==> src/rtl/lsu_bus_bridge.sv <==
// Load/store bridge between a single-cycle datapath and a valid/ready data-memory bus.
// A memory request from the datapath is turned into one bus transaction; stall stays high
// until the access completes so the PC and register write are frozen. Load data comes back
// lane-selected and sign/zero-extended on rdata during the completion (DONE) cycle.
//
// Ports:
//   clk, reset            clock, synchronous active-high reset
//   mem_read, mem_write   request strobes from control (both high = write)
//   size, load_unsigned   access size (00 byte, 01 half, 1x word), zero-extend loads
//   addr, wdata           byte address and store data from the datapath
//   rdata                 load result, held outside the completion cycle
//   stall                 freeze PC / suppress RegWrite
//   misalign_err, bus_err one-cycle error pulses in the completion cycle
//   bus_req_*             request channel (valid/ready, we, word address, wdata, be)
//   bus_rsp_*             response channel (valid strobe, data, err)
module lsu_bus_bridge #(
  parameter int unsigned nbit    = 32,
  parameter int unsigned TIMEOUT = 16
) (
  input  logic            clk,
  input  logic            reset,
  input  logic            mem_read,
  input  logic            mem_write,
  input  logic [1:0]      size,
  input  logic            load_unsigned,
  input  logic [nbit-1:0] addr,
  input  logic [nbit-1:0] wdata,
  output logic [nbit-1:0] rdata,
  output logic            stall,
  output logic            misalign_err,
  output logic            bus_err,
  output logic            bus_req_valid,
  input  logic            bus_req_ready,
  output logic            bus_req_we,
  output logic [nbit-1:0] bus_req_addr,
  output logic [nbit-1:0] bus_req_wdata,
  output logic [3:0]      bus_req_be,
  input  logic            bus_rsp_valid,
  input  logic [nbit-1:0] bus_rsp_data,
  input  logic            bus_rsp_err
);

  localparam int unsigned CntW = $clog2(TIMEOUT + 1);

  typedef enum logic [1:0] {StIdle, StReq, StWait, StDone} state_e;

  state_e          state_q, state_d;
  logic [CntW-1:0] cnt_q;
  logic [1:0]      lane_q;
  logic [1:0]      size_q;
  logic            uns_q;

  logic            req;
  logic            aligned;
  logic            tmo;
  logic [3:0]      be_calc;
  logic [nbit-1:0] wdata_calc;
  logic [7:0]      byte_sel;
  logic [15:0]     half_sel;
  logic [nbit-1:0] load_val;

  assign req = mem_read | mem_write;
  // Last permitted REQ/WAIT cycle: REQ+WAIT together last at most TIMEOUT cycles.
  assign tmo = (cnt_q == CntW'(TIMEOUT - 1));

  // Alignment, byte enables and lane-replicated store data, all from the live request.
  always_comb begin
    aligned    = 1'b1;
    be_calc    = 4'b1111;
    wdata_calc = wdata;
    unique case (size)
      2'b00: begin
        be_calc    = 4'b0001 << addr[1:0];
        wdata_calc = {4{wdata[7:0]}};
      end
      2'b01: begin
        aligned    = ~addr[0];
        be_calc    = addr[1] ? 4'b1100 : 4'b0011;
        wdata_calc = {2{wdata[15:0]}};
      end
      default: aligned = (addr[1:0] == 2'b00);
    endcase
  end

  // Little-endian lane extraction from the response word.
  always_comb begin
    byte_sel = bus_rsp_data[{lane_q, 3'b000} +: 8];
    half_sel = lane_q[1] ? bus_rsp_data[31:16] : bus_rsp_data[15:0];
    load_val = bus_rsp_data;
    unique case (size_q)
      2'b00: load_val = uns_q ? {{(nbit-8){1'b0}}, byte_sel}
                              : {{(nbit-8){byte_sel[7]}}, byte_sel};
      2'b01: load_val = uns_q ? {{(nbit-16){1'b0}}, half_sel}
                              : {{(nbit-16){half_sel[15]}}, half_sel};
      default: load_val = bus_rsp_data;
    endcase
  end

  always_ff @(posedge clk) begin
    if (reset) state_q <= StIdle;
    else       state_q <= state_d;
  end

  always_comb begin
    state_d       = state_q;
    stall         = 1'b0;
    bus_req_valid = 1'b0;
    unique case (state_q)
      StIdle: begin
        if (req) begin
          // Misaligned requests skip the bus and complete through DONE to pulse the error.
          state_d = aligned ? StReq : StDone;
          stall   = aligned;
        end
      end
      StReq: begin
        stall         = 1'b1;
        bus_req_valid = 1'b1;
        // Timeout wins over a same-cycle handshake so REQ+WAIT never exceeds TIMEOUT.
        if (tmo)                state_d = StDone;
        else if (bus_req_ready) state_d = StWait;
      end
      StWait: begin
        stall = 1'b1;
        if (bus_rsp_valid || tmo) state_d = StDone;
      end
      StDone:  state_d = StIdle;
      default: state_d = StIdle;
    endcase
  end

  always_ff @(posedge clk) begin
    if (reset) begin
      cnt_q         <= '0;
      lane_q        <= '0;
      size_q        <= '0;
      uns_q         <= 1'b0;
      rdata         <= '0;
      misalign_err  <= 1'b0;
      bus_err       <= 1'b0;
      bus_req_we    <= 1'b0;
      bus_req_addr  <= '0;
      bus_req_wdata <= '0;
      bus_req_be    <= '0;
    end else begin
      misalign_err <= 1'b0;
      bus_err      <= 1'b0;
      unique case (state_q)
        StIdle: begin
          if (req && aligned) begin
            cnt_q         <= '0;
            lane_q        <= addr[1:0];
            size_q        <= size;
            uns_q         <= load_unsigned;
            bus_req_we    <= mem_write;
            bus_req_addr  <= {addr[nbit-1:2], 2'b00};
            bus_req_wdata <= wdata_calc;
            bus_req_be    <= be_calc;
          end else if (req) begin
            misalign_err <= 1'b1;
            rdata        <= '0;
          end
        end
        StReq: begin
          cnt_q <= cnt_q + CntW'(1);
          if (tmo) begin
            bus_err <= 1'b1;
            rdata   <= '0;
          end
        end
        StWait: begin
          cnt_q <= cnt_q + CntW'(1);
          if (bus_rsp_valid) begin
            bus_err <= bus_rsp_err;
            rdata   <= (bus_rsp_err || bus_req_we) ? '0 : load_val;
          end else if (tmo) begin
            bus_err <= 1'b1;
            rdata   <= '0;
          end
        end
        default: ;
      endcase
    end
  end

endmodule

==> config.mk <==
export PLATFORM = ihp-sg13g2
export DESIGN_NAME = lsu_bus_bridge
export DESIGN_NICKNAME = d
export VERILOG_FILES = /design/src/rtl/lsu_bus_bridge.sv
export SDC_FILE = /design/constraint.sdc
export NUM_CORES = 1
export LEC_CHECK = 0
export BUFFER_PORTS_ARGS = -buffer_cell sg13g2_buf_4
export CORE_MARGIN = 22
export CORE_UTILIZATION = 55
export DETAILED_ROUTE_END_ITERATION = 7
export GPL_TIMING_DRIVEN = 0
export HOLD_SLACK_MARGIN = 0.15
export PLACE_DENSITY = 0.86
export REMOVE_ABC_BUFFERS = 1
export SYNTH_ARGS = -nofsm -noshare
export SYNTH_HDL_FRONTEND = slang
export SYNTH_SLANG_ARGS = --single-unit
==> constraint.sdc <==
create_clock -name clk -period 2 [get_ports clk]
set_input_delay 0.2 -clock clk [delete_from_list [all_inputs] [get_ports clk]]
set_output_delay 0.2 -clock clk [all_outputs]
set_load 0.01 [all_outputs]
# Yosys cells after proc, flatten, opt, wreduce, memory -nomap -nowiden
# Cells that the tools add are included.
[op_classes] add_sub_neg=1 eq_ne=11 n_shift=2 muxes=29 bitwise_logic=3 n_reduce_logical=15
[ops] cell="32-bit 2-to-1 mux" count=7
[ops] cell="32-bit one-hot mux with 2 select lines" count=2
[ops] cell="32-bit one-hot mux with 3 select lines" count=1
[ops] cell="32-bit by 6-bit indexed part select with 8-bit output" count=1
[ops] cell="16-bit 2-to-1 mux" count=1
[ops] cell="2-bit 2-to-1 mux" count=5
[ops] cell="5-bit one-hot mux with 2 select lines" count=1
[ops] cell="2-bit logical NOT" count=4
[ops] cell="2-bit inequality test, second input constant" count=4
[ops] cell="2-bit one-hot mux with 4 select lines" count=1
[ops] cell="4-bit one-hot mux with 2 select lines" count=1
[ops] cell="2-bit by 1-bit equality test with 1-bit output, second input constant" count=3
[ops] cell="1-bit one-hot mux with 2 select lines" count=3
[ops] cell="3-bit AND reduction" count=2
[ops] cell="5-bit by 1-bit adder with 5-bit output, second input constant" count=1
[ops] cell="5-bit by 4-bit equality test with 1-bit output, second input constant" count=1
[ops] cell="1-bit 2-to-1 mux" count=5
[ops] cell="5-bit 2-to-1 mux" count=1
[ops] cell="2-bit equality test, second input constant" count=2
[ops] cell="4-bit 2-to-1 mux" count=1
[ops] cell="2-bit AND reduction" count=2
[ops] cell="1-bit by 2-bit left shift with 4-bit output, first input constant" count=1
[ops] cell="3-bit inequality test, second input constant" count=1
[ops] cell="3-bit nonzero test" count=1
[ops] cell="other kinds (7)" count=9
[totals] register_bits=113 output_inout_bits=105

# Longest topological paths before layout
# Gate-level depths: netlist of the first run.
[logic_depth] depth_word=6 ltp_mapped=8 ltp_nobuf=5

# Worst setup path after synthesis of the first run
# OpenSTA, ideal clock, no wires.
[synth_path] path_type="in2reg" startpoint="input size[0]" endpoint="register rdata[0]" setup_ps=117 arrival_ps=1050 t_required_ps=1883 slack_ps=833 path_stages=8 n_path_buf=3 cell_sequence="buf_1 > o21ai_1 > nand4_1 > buf_2 > and3_2 > a21oi_2 > buf_8 > a21o_1"
[synth_via] elab_chain_len=5
[synth_lines] element="start: declaration" line_no="24" source="input logic [1:0] size,"
[synth_lines] element="2-bit by 1-bit equality test with 1-bit output or 2-bit logical NOT (tied branches)" line_no="71" source="unique case (size)"
[synth_lines] element="1-bit one-hot mux with 2 select lines *" line_no="71"
[synth_lines] element="1-bit logical AND *" line_no="150" source="if (req && aligned) begin"
[synth_lines] element="2-bit inequality test (no source line) *"
[synth_lines] element="3-bit AND reduction (no source line) *"
[synth_lines] element="end signal: assignment" line_no="175" source="rdata <= (bus_rsp_err || bus_req_we) ? '0 : load_val;"
[synth_lines] element="end: declaration" line_no="28" source="output logic [nbit-1:0] rdata,"
# Every way passes the cells marked *; elsewhere a longest branch is shown, timed or not.
# A chain may end at the register's enable or synchronous reset.

# Final worst setup path of the first run
[layout_path] startpoint="input size[1]" endpoint="register bus_req_addr[17]"
[layout_via] elab_chain_len=4
[layout_lines] element="2-bit by 1-bit equality test with 1-bit output or 2-bit logical NOT (tied branches)" line_no="71"
[layout_lines] element="1-bit one-hot mux with 2 select lines *" line_no="71"
[layout_lines] element="1-bit logical AND *" line_no="150"
[layout_lines] element="2-bit AND reduction (no source line) *"
[layout_lines] element="end signal: assignment" line_no="156" source="bus_req_addr <= {addr[nbit-1:2], 2'b00};"
[layout_lines] element="end: declaration" line_no="35" source="output logic [nbit-1:0] bus_req_addr,"
# Marks and branches as above.

==> results of run 1 <==
[registers in the layout, summed over array words and instances, names as in the netlist]
signal / flops
misalign_err: 1
bus_req_we: 1
size_q: 2
bus_req_be: 4
bus_req_wdata: 32
lane_q: 2
state_q: 2
uns_q: 1
cnt_q: 5
bus_req_addr: 30
bus_err: 1
rdata: 32
[what timing repair did]
| item | in CTS | in global routing |
|---|---|---|
| gates resized for setup | 0 | 9 |
| hold endpoints to repair | 96 | 0 |
| setup buffers | 0 | 3 |
| setup endpoints to repair | 0 | 76 |
| hold buffers | 97 | 0 |
[cells in the final DEF (no fill, tap or decap), drive strengths merged]
cell type	n
nand4	1
inv	25
a21o	40
a22oi	10
nor4	1
nand3	4
and3	1
nor2b	32
and4	1
buf	337
tiehi	113
nor3	16
nand2b	6
a21oi	140
and2	3
xor2	1
a221oi	1
nand2	155
o21ai	19
nand3b	15
or2	7
dfrbpq	113
mux2	4
or4	1
tielo	2
dlygate4sd3	97
nor2	47
[final cells by class]
class / instances / area (µm²)
inverters: 10 / 54.4
clock inverters: 15 / 81.6
fillers: 371 / 1160
multi-input cells: 505 / 4510
tie cells: 115 / 835
flip-flops and latches: 113 / 5540
repair buffers: 385 / 5200
clock buffers: 49 / 1500
[layer usage]
layer   share of wire (%)  vias to the layer above
Metal5               0.68                        -
Metal4                 18                       50
Metal3                 37                      970
Metal2                 44                     3833
Metal1                  -                     3294
[logic make-up after synthesis]
group	synth area share, %
simple gates	22.0
compound gates	19.5
flops	52.0
buf+inv	5.49
mux	0.682
other cells	0.136
xor+xnor	0.136
[report_power, final]
group / internal (mW) / total (mW) / switching [mW]
sequential: 3.24 / 3.33 / 0.0828
combinational: 0.490 / 1.08 / 0.594
clock: 2.39 / 3.48 / 1.09
[worst max-delay path: cells and delay by family]
family | cells | cell delay (ps)
compound gates | 2 | 310
buf+inv | 8 | 1250
simple gates | 3 | 400
[worst paths after layout]
kind / start / endpoint
min reg2reg: bus_req_wdata[27]$_SDFFE_PP0P_ / bus_req_wdata[27]$_SDFFE_PP0P_
min: wdata[23] / bus_req_wdata[23]$_SDFFE_PP0P_
max reg2reg: state_q[0]$_SDFFE_PP0P_ / rdata[22]$_SDFFE_PP0P_
max: size[1] / bus_req_addr[17]$_SDFFE_PP0P_
[stage by stage]
stage               TNS (ps)  power (mW)  utilization, %  setup slack, ps
CTS                        0        7.61            93.7             13.0
global placement     -271110        4.06            73.9            -3220
floorplan            -122220        3.67               -            -1620
global route           -7.01        8.04            93.9            -4.84
detailed placement     -7560        4.13            76.9             -237
finish                     0        7.89            93.9             50.2
==> flow_summary.json, run 1 <==
{
  "io_pins": 211,
  "drc": 0,
  "syn_inst": 692,
  "clock_skew_ps": 9.30,
  "start_util_pct": 56.4,
  "grt_max_degree": 17,
  "cpPeakStageDelay_ps": 200,
  "synth_ff_type": "dfrbpq_1",
  "rrSetupSlack_ps": 140,
  "area_growth_pct": 66.5,
  "cp_slowest_cell": "buf_2",
  "cp-start-kind": "primary input",
  "hold_slack_ps": 161,
  "power_density_nw_per_um2": 445,
  "worstMarginPinSlew_ps": 364,
  "drv_cap": 0,
  "die_w_um": 183,
  "setup_violations": 0,
  "hp-class": "primary input to flip-flop",
  "clock.fmax_mhz": 513,
  "cts_tree": "done",
  "final_nets": 1285,
  "yosysWarnings": 1,
  "final_area_um2": 17700,
  "gp_congestion": 0.617,
  "tapCellCount": 0,
  "via_count": 8147,
  "failed_checks": "fanout limit",
  "viasPerCell": 6.83,
  "cts_buffers": 49,
  "path_common_cell": "buf_1",
  "slew_viol_final": 0,
  "cts_root_buf": "buf_8",
  "core_um2": 18900,
  "cp.required_ps": 2210,
  "firstDrtPassIters": 5,
  "wire_per_inst_um": 39.6,
  "cts_htree_levels": 5,
  "antenna_found_initial": 0,
  "clkLatencyLatePin_ps": 370,
  "dp_hpwl_um": 23300,
  "hold_viol": 0,
  "leakage_nw": 298,
  "synth_top_area_cell": "dfrbpq_1",
  "gr-max-usage-layer": "Metal2",
  "grt_pass1_wl_um": 62600,
  "wl_metal2_um": 20600,
  "drtAntennaViolNets": 0,
  "synthTopCellsByCount": "155 x nand2_1, 139 x a21oi_1, 113 x dfrbpq_1, 48 x buf_1, 46 x nor2_1",
  "dp.cells": 1028,
  "synth_area_leaders": "dfrbpq_1 52%, a21oi_1 12%, nand2_1 11%, a21o_1 4.8%, buf_1 3.3%",
  "die_area_um2": 33500,
  "yosysMostFrequentCell": "nand2_1",
  "diodes": 0,
  "route.metal3.wl_um": 17700,
  "gr-total-overflow": 0,
  "grt_use_metal2_pct": 44.3,
  "status": "finished, violations left",
  "layoutNonFillerInstCount": 1192,
  "min_period_ps": 1950,
  "metal4_length_um": 8640,
  "gr-usage-metal4_pct": 3.66,
  "cts_sinks": 113,
  "ys_types": 31,
  "max-vdd-ir-drop_mv": 16.5,
  "grt_pass1_vias": 7582,
  "place_area_um2": 14500,
  "ys_seq_area_share_pct": 52.0,
  "slew_headroom_pct": 85.5,
  "drtIter0Drc": 1021,
  "end_kind": "flip-flop",
  "die_y_um": 183,
  "synth-seq-cells": 113,
  "routed_wl_um": 47200,
  "cp_data_arrival_time_ps": 2160,
  "critPathKind": "primary input to flip-flop",
  "cts_max_path_buffers": 3,
  "drive_gt1_share_pct": 22.6,
  "grtUsageTotal_pct": 17.1,
  "worstPathCellList": "buf_4 > buf_1 > buf_1 > buf_1 > nor2_2 > buf_2 > o21ai_1 > nor2_1 > buf_2 > buf_2 > buf_1 > nand2_1 > a21oi_1",
  "drv_fanout": 1,
  "synth_top_area_share_pct": 52.0,
  "critPathMaxFanout": 8,
  "grtUsagemetal3_pct": 23.4,
  "rows": 36,
  "syn_area_um2": 10600,
  "io_buffers": 208,
  "synth.avg_cell_area_um2": 15.4,
  "hold_depth": 5,
  "clk_pin_slew_worst_paths_ps": 30,
  "rr_worst_depth": 10,
  "fin_crit_sh_pct": 97.5
}
(Power assumes the default switching activity.)
==> run 2, diff against run 1 <==
Settings changed: CORE_ASPECT_RATIO set to 0.75.
==> run 2 against run 1 <==
Effect of this change: the run still ends with fanout limit unresolved; clock power is 2% lower; flip-flop and latch count unchanged; sequential share of layout area hardly changed; setup slack worse by 0.84 ps; non-clock buffer count down 1; clock-buffer cell count did not move; combinational power hardly changed; register-to-register slack worse by 70 ps; final cell count is essentially flat.
==> flow_summary.json, run 2 (synthesis results as in run 1) <==
{
  "wire_per_inst_um": 35.4,
  "clkLatencyLatePin_ps": 370,
  "cp_data_arrival_time_ps": 2180,
  "final_nets": 1284,
  "cts_root_buf": "buf_8",
  "drc": 0,
  "setup_violations": 0,
  "status": "finished, violations left",
  "fin_crit_sh_pct": 97.5,
  "cp-start-kind": "primary input",
  "drv_fanout": 1,
  "worst_slack_ps": 49.4,
  "crit_buf_inv": 7,
  "max-vdd-ir-drop_mv": 5.37,
  "min_from": "bus_rsp_data[15]",
  "rrSetupSlack_ps": 70,
  "via_count": 7816,
  "rows": 31,
  "drv_cap": 0,
  "total_power_mw": 7.78,
  "grt_pass1_wl_um": 63100,
  "core_um2": 18800,
  "grtUsageTotal_pct": 16.9,
  "grt_max_degree": 17,
  "tapCellCount": 0,
  "cp.depth": 11,
  "rsz0062_at_grt": "false",
  "rr_endpoint": "bus_req_addr[20]$_SDFFE_PP0P_",
  "path_common_cell": "buf_1",
  "dp.cells": 1026,
  "cpPeakStageDelay_ps": 370,
  "cts_htree_levels": 5,
  "start_util_pct": 56.6,
  "drtAntennaViolNets": 0,
  "worstMarginPinSlew_ps": 367,
  "io_pins": 211,
  "cp.required_ps": 2230,
  "hold_viol": 0,
  "cp-endpoint": "bus_req_addr[20]$_SDFFE_PP0P_",
  "worstPathCellList": "dlygate4sd3_1 > buf_4 > or2_1 > nand4_1 > buf_1 > buf_1 > buf_1 > buf_1 > buf_1 > nand2_1 > a21oi_1",
  "crit_family": "buffers and inverters",
  "cp_slowest_cell": "dlygate4sd3_1",
  "cts_max_path_buffers": 3,
  "layoutNonFillerInstCount": 1191,
  "mostFrequentLayoutCells": "208 x buf_4, 155 x nand2_1, 139 x a21oi_1, 113 x dfrbpq_1, 113 x tiehi",
  "power_density_nw_per_um2": 439,
  "fin_tns_setup_ps": 0,
  "end_kind": "flip-flop",
  "r2r-start": "state_q[0]$_SDFFE_PP0P_",
  "clock_skew_ps": 9.14,
  "gp_congestion": 0.610,
  "reg.largest.list": "bus_req_wdata (32), rdata (32), bus_req_addr (30)",
  "pre_cts_ws_ps": -315,
  "hp-class": "primary input to flip-flop",
  "firstDrtPassIters": 6,
  "failed_checks": "fanout limit",
  "cts_sinks": 113,
  "final_area_um2": 17700,
  "die_y_um": 164,
  "min_period_ps": 1950,
  "cts_tree": "done",
  "die_w_um": 205,
  "rr_worst_depth": 9,
  "fillers": 364,
  "critPathLaunch": "mem_write",
  "place_area_um2": 14500,
  "critPathMaxFanout": 8,
  "io_buffers": 208,
  "die_area_um2": 33700,
  "hold_slack_ps": 170,
  "slew_viol_final": 0,
  "dp_hpwl_um": 24000,
  "drtIter0Drc": 864,
  "routed_wl_um": 42200,
  "gr-total-overflow": 0,
  "area_growth_pct": 66.7,
  "critPathKind": "primary input to flip-flop",
  "diodes": 0,
  "cts_buffers": 49,
  "final_common_cell": "buf_4",
  "drive_gt1_share_pct": 22.3,
  "clock.fmax_mhz": 513,
  "slew_headroom_pct": 85.4,
  "antenna_found_initial": 0,
  "grt_pass1_vias": 7714,
  "viasPerCell": 6.56,
  "clk_pin_slew_worst_paths_ps": 30,
  "final_util_pct": 94.4,
  "leakage_nw": 290
}
==> run 2: cell count changes in the layout (fill, tap and decap cells not counted), sizes merged <==
cell         delta
buf             -4
dlygate4sd3     +3
==> run 2: repair_timing <==
action | 4_1_cts | 5_1_grt
hold buffers | 100 | 0
setup buffers | 1 | 0
gates resized for setup | 1 | 5
endpoints found under the setup margin | 17 | 45
pin swaps | 1 | 0
endpoints found under the hold margin | 98 | 0
==> run 2: layout make-up <==
class / instances / area (µm²) / area share [%]
flip-flops and latches: 113 / 5540 / 31.2
repair buffers: 384 / 5210 / 29.4
multi-input cells: 505 / 4510 / 25.5
clock buffers: 49 / 1500 / 8.48
tie cells: 115 / 835 / 4.71
clock inverters: 15 / 81.6 / 0.460
inverters: 10 / 54.4 / 0.307
==> run 2: per-layer routing <==
layer	part of all wire, %	wire length [µm]	GRT usage, %	up-vias
Metal1	-	-	-	3284
Metal2	48	20300	45.3	3795
Metal3	39	16300	22.8	726
Metal4	13	5430	3.02	11
Metal5	0.21	88	0	-
==> run 2: worst min-delay path, stage by stage <==
cell,delay [ps]
buf_4,60
a22oi_1,80
a21oi_1,80
a21o_1,80
==> run 2: worst min path at each step <==
stage / cells past startpoint / slack, ps / to
after floorplan: 1 / 250 / bus_err$_SDFF_PP0_
after global placement: 2 / 280 / cnt_q[4]$_SDFFE_PP0P_
after detailed placement: 2 / 290 / bus_req_wdata[30]$_SDFFE_PP0P_
after CTS: 4 / 150 / rdata[13]$_SDFFE_PP0P_
after global routing: 4 / 160 / rdata[15]$_SDFFE_PP0P_
final: 4 / 170 / rdata[15]$_SDFFE_PP0P_
==> run 2: power by group <==
part / total, mW / switching, mW / internal (mW)
registers: 3.32 / 0.0719 / 3.24
logic: 1.05 / 0.563 / 0.489
clock network: 3.41 / 1.02 / 2.39
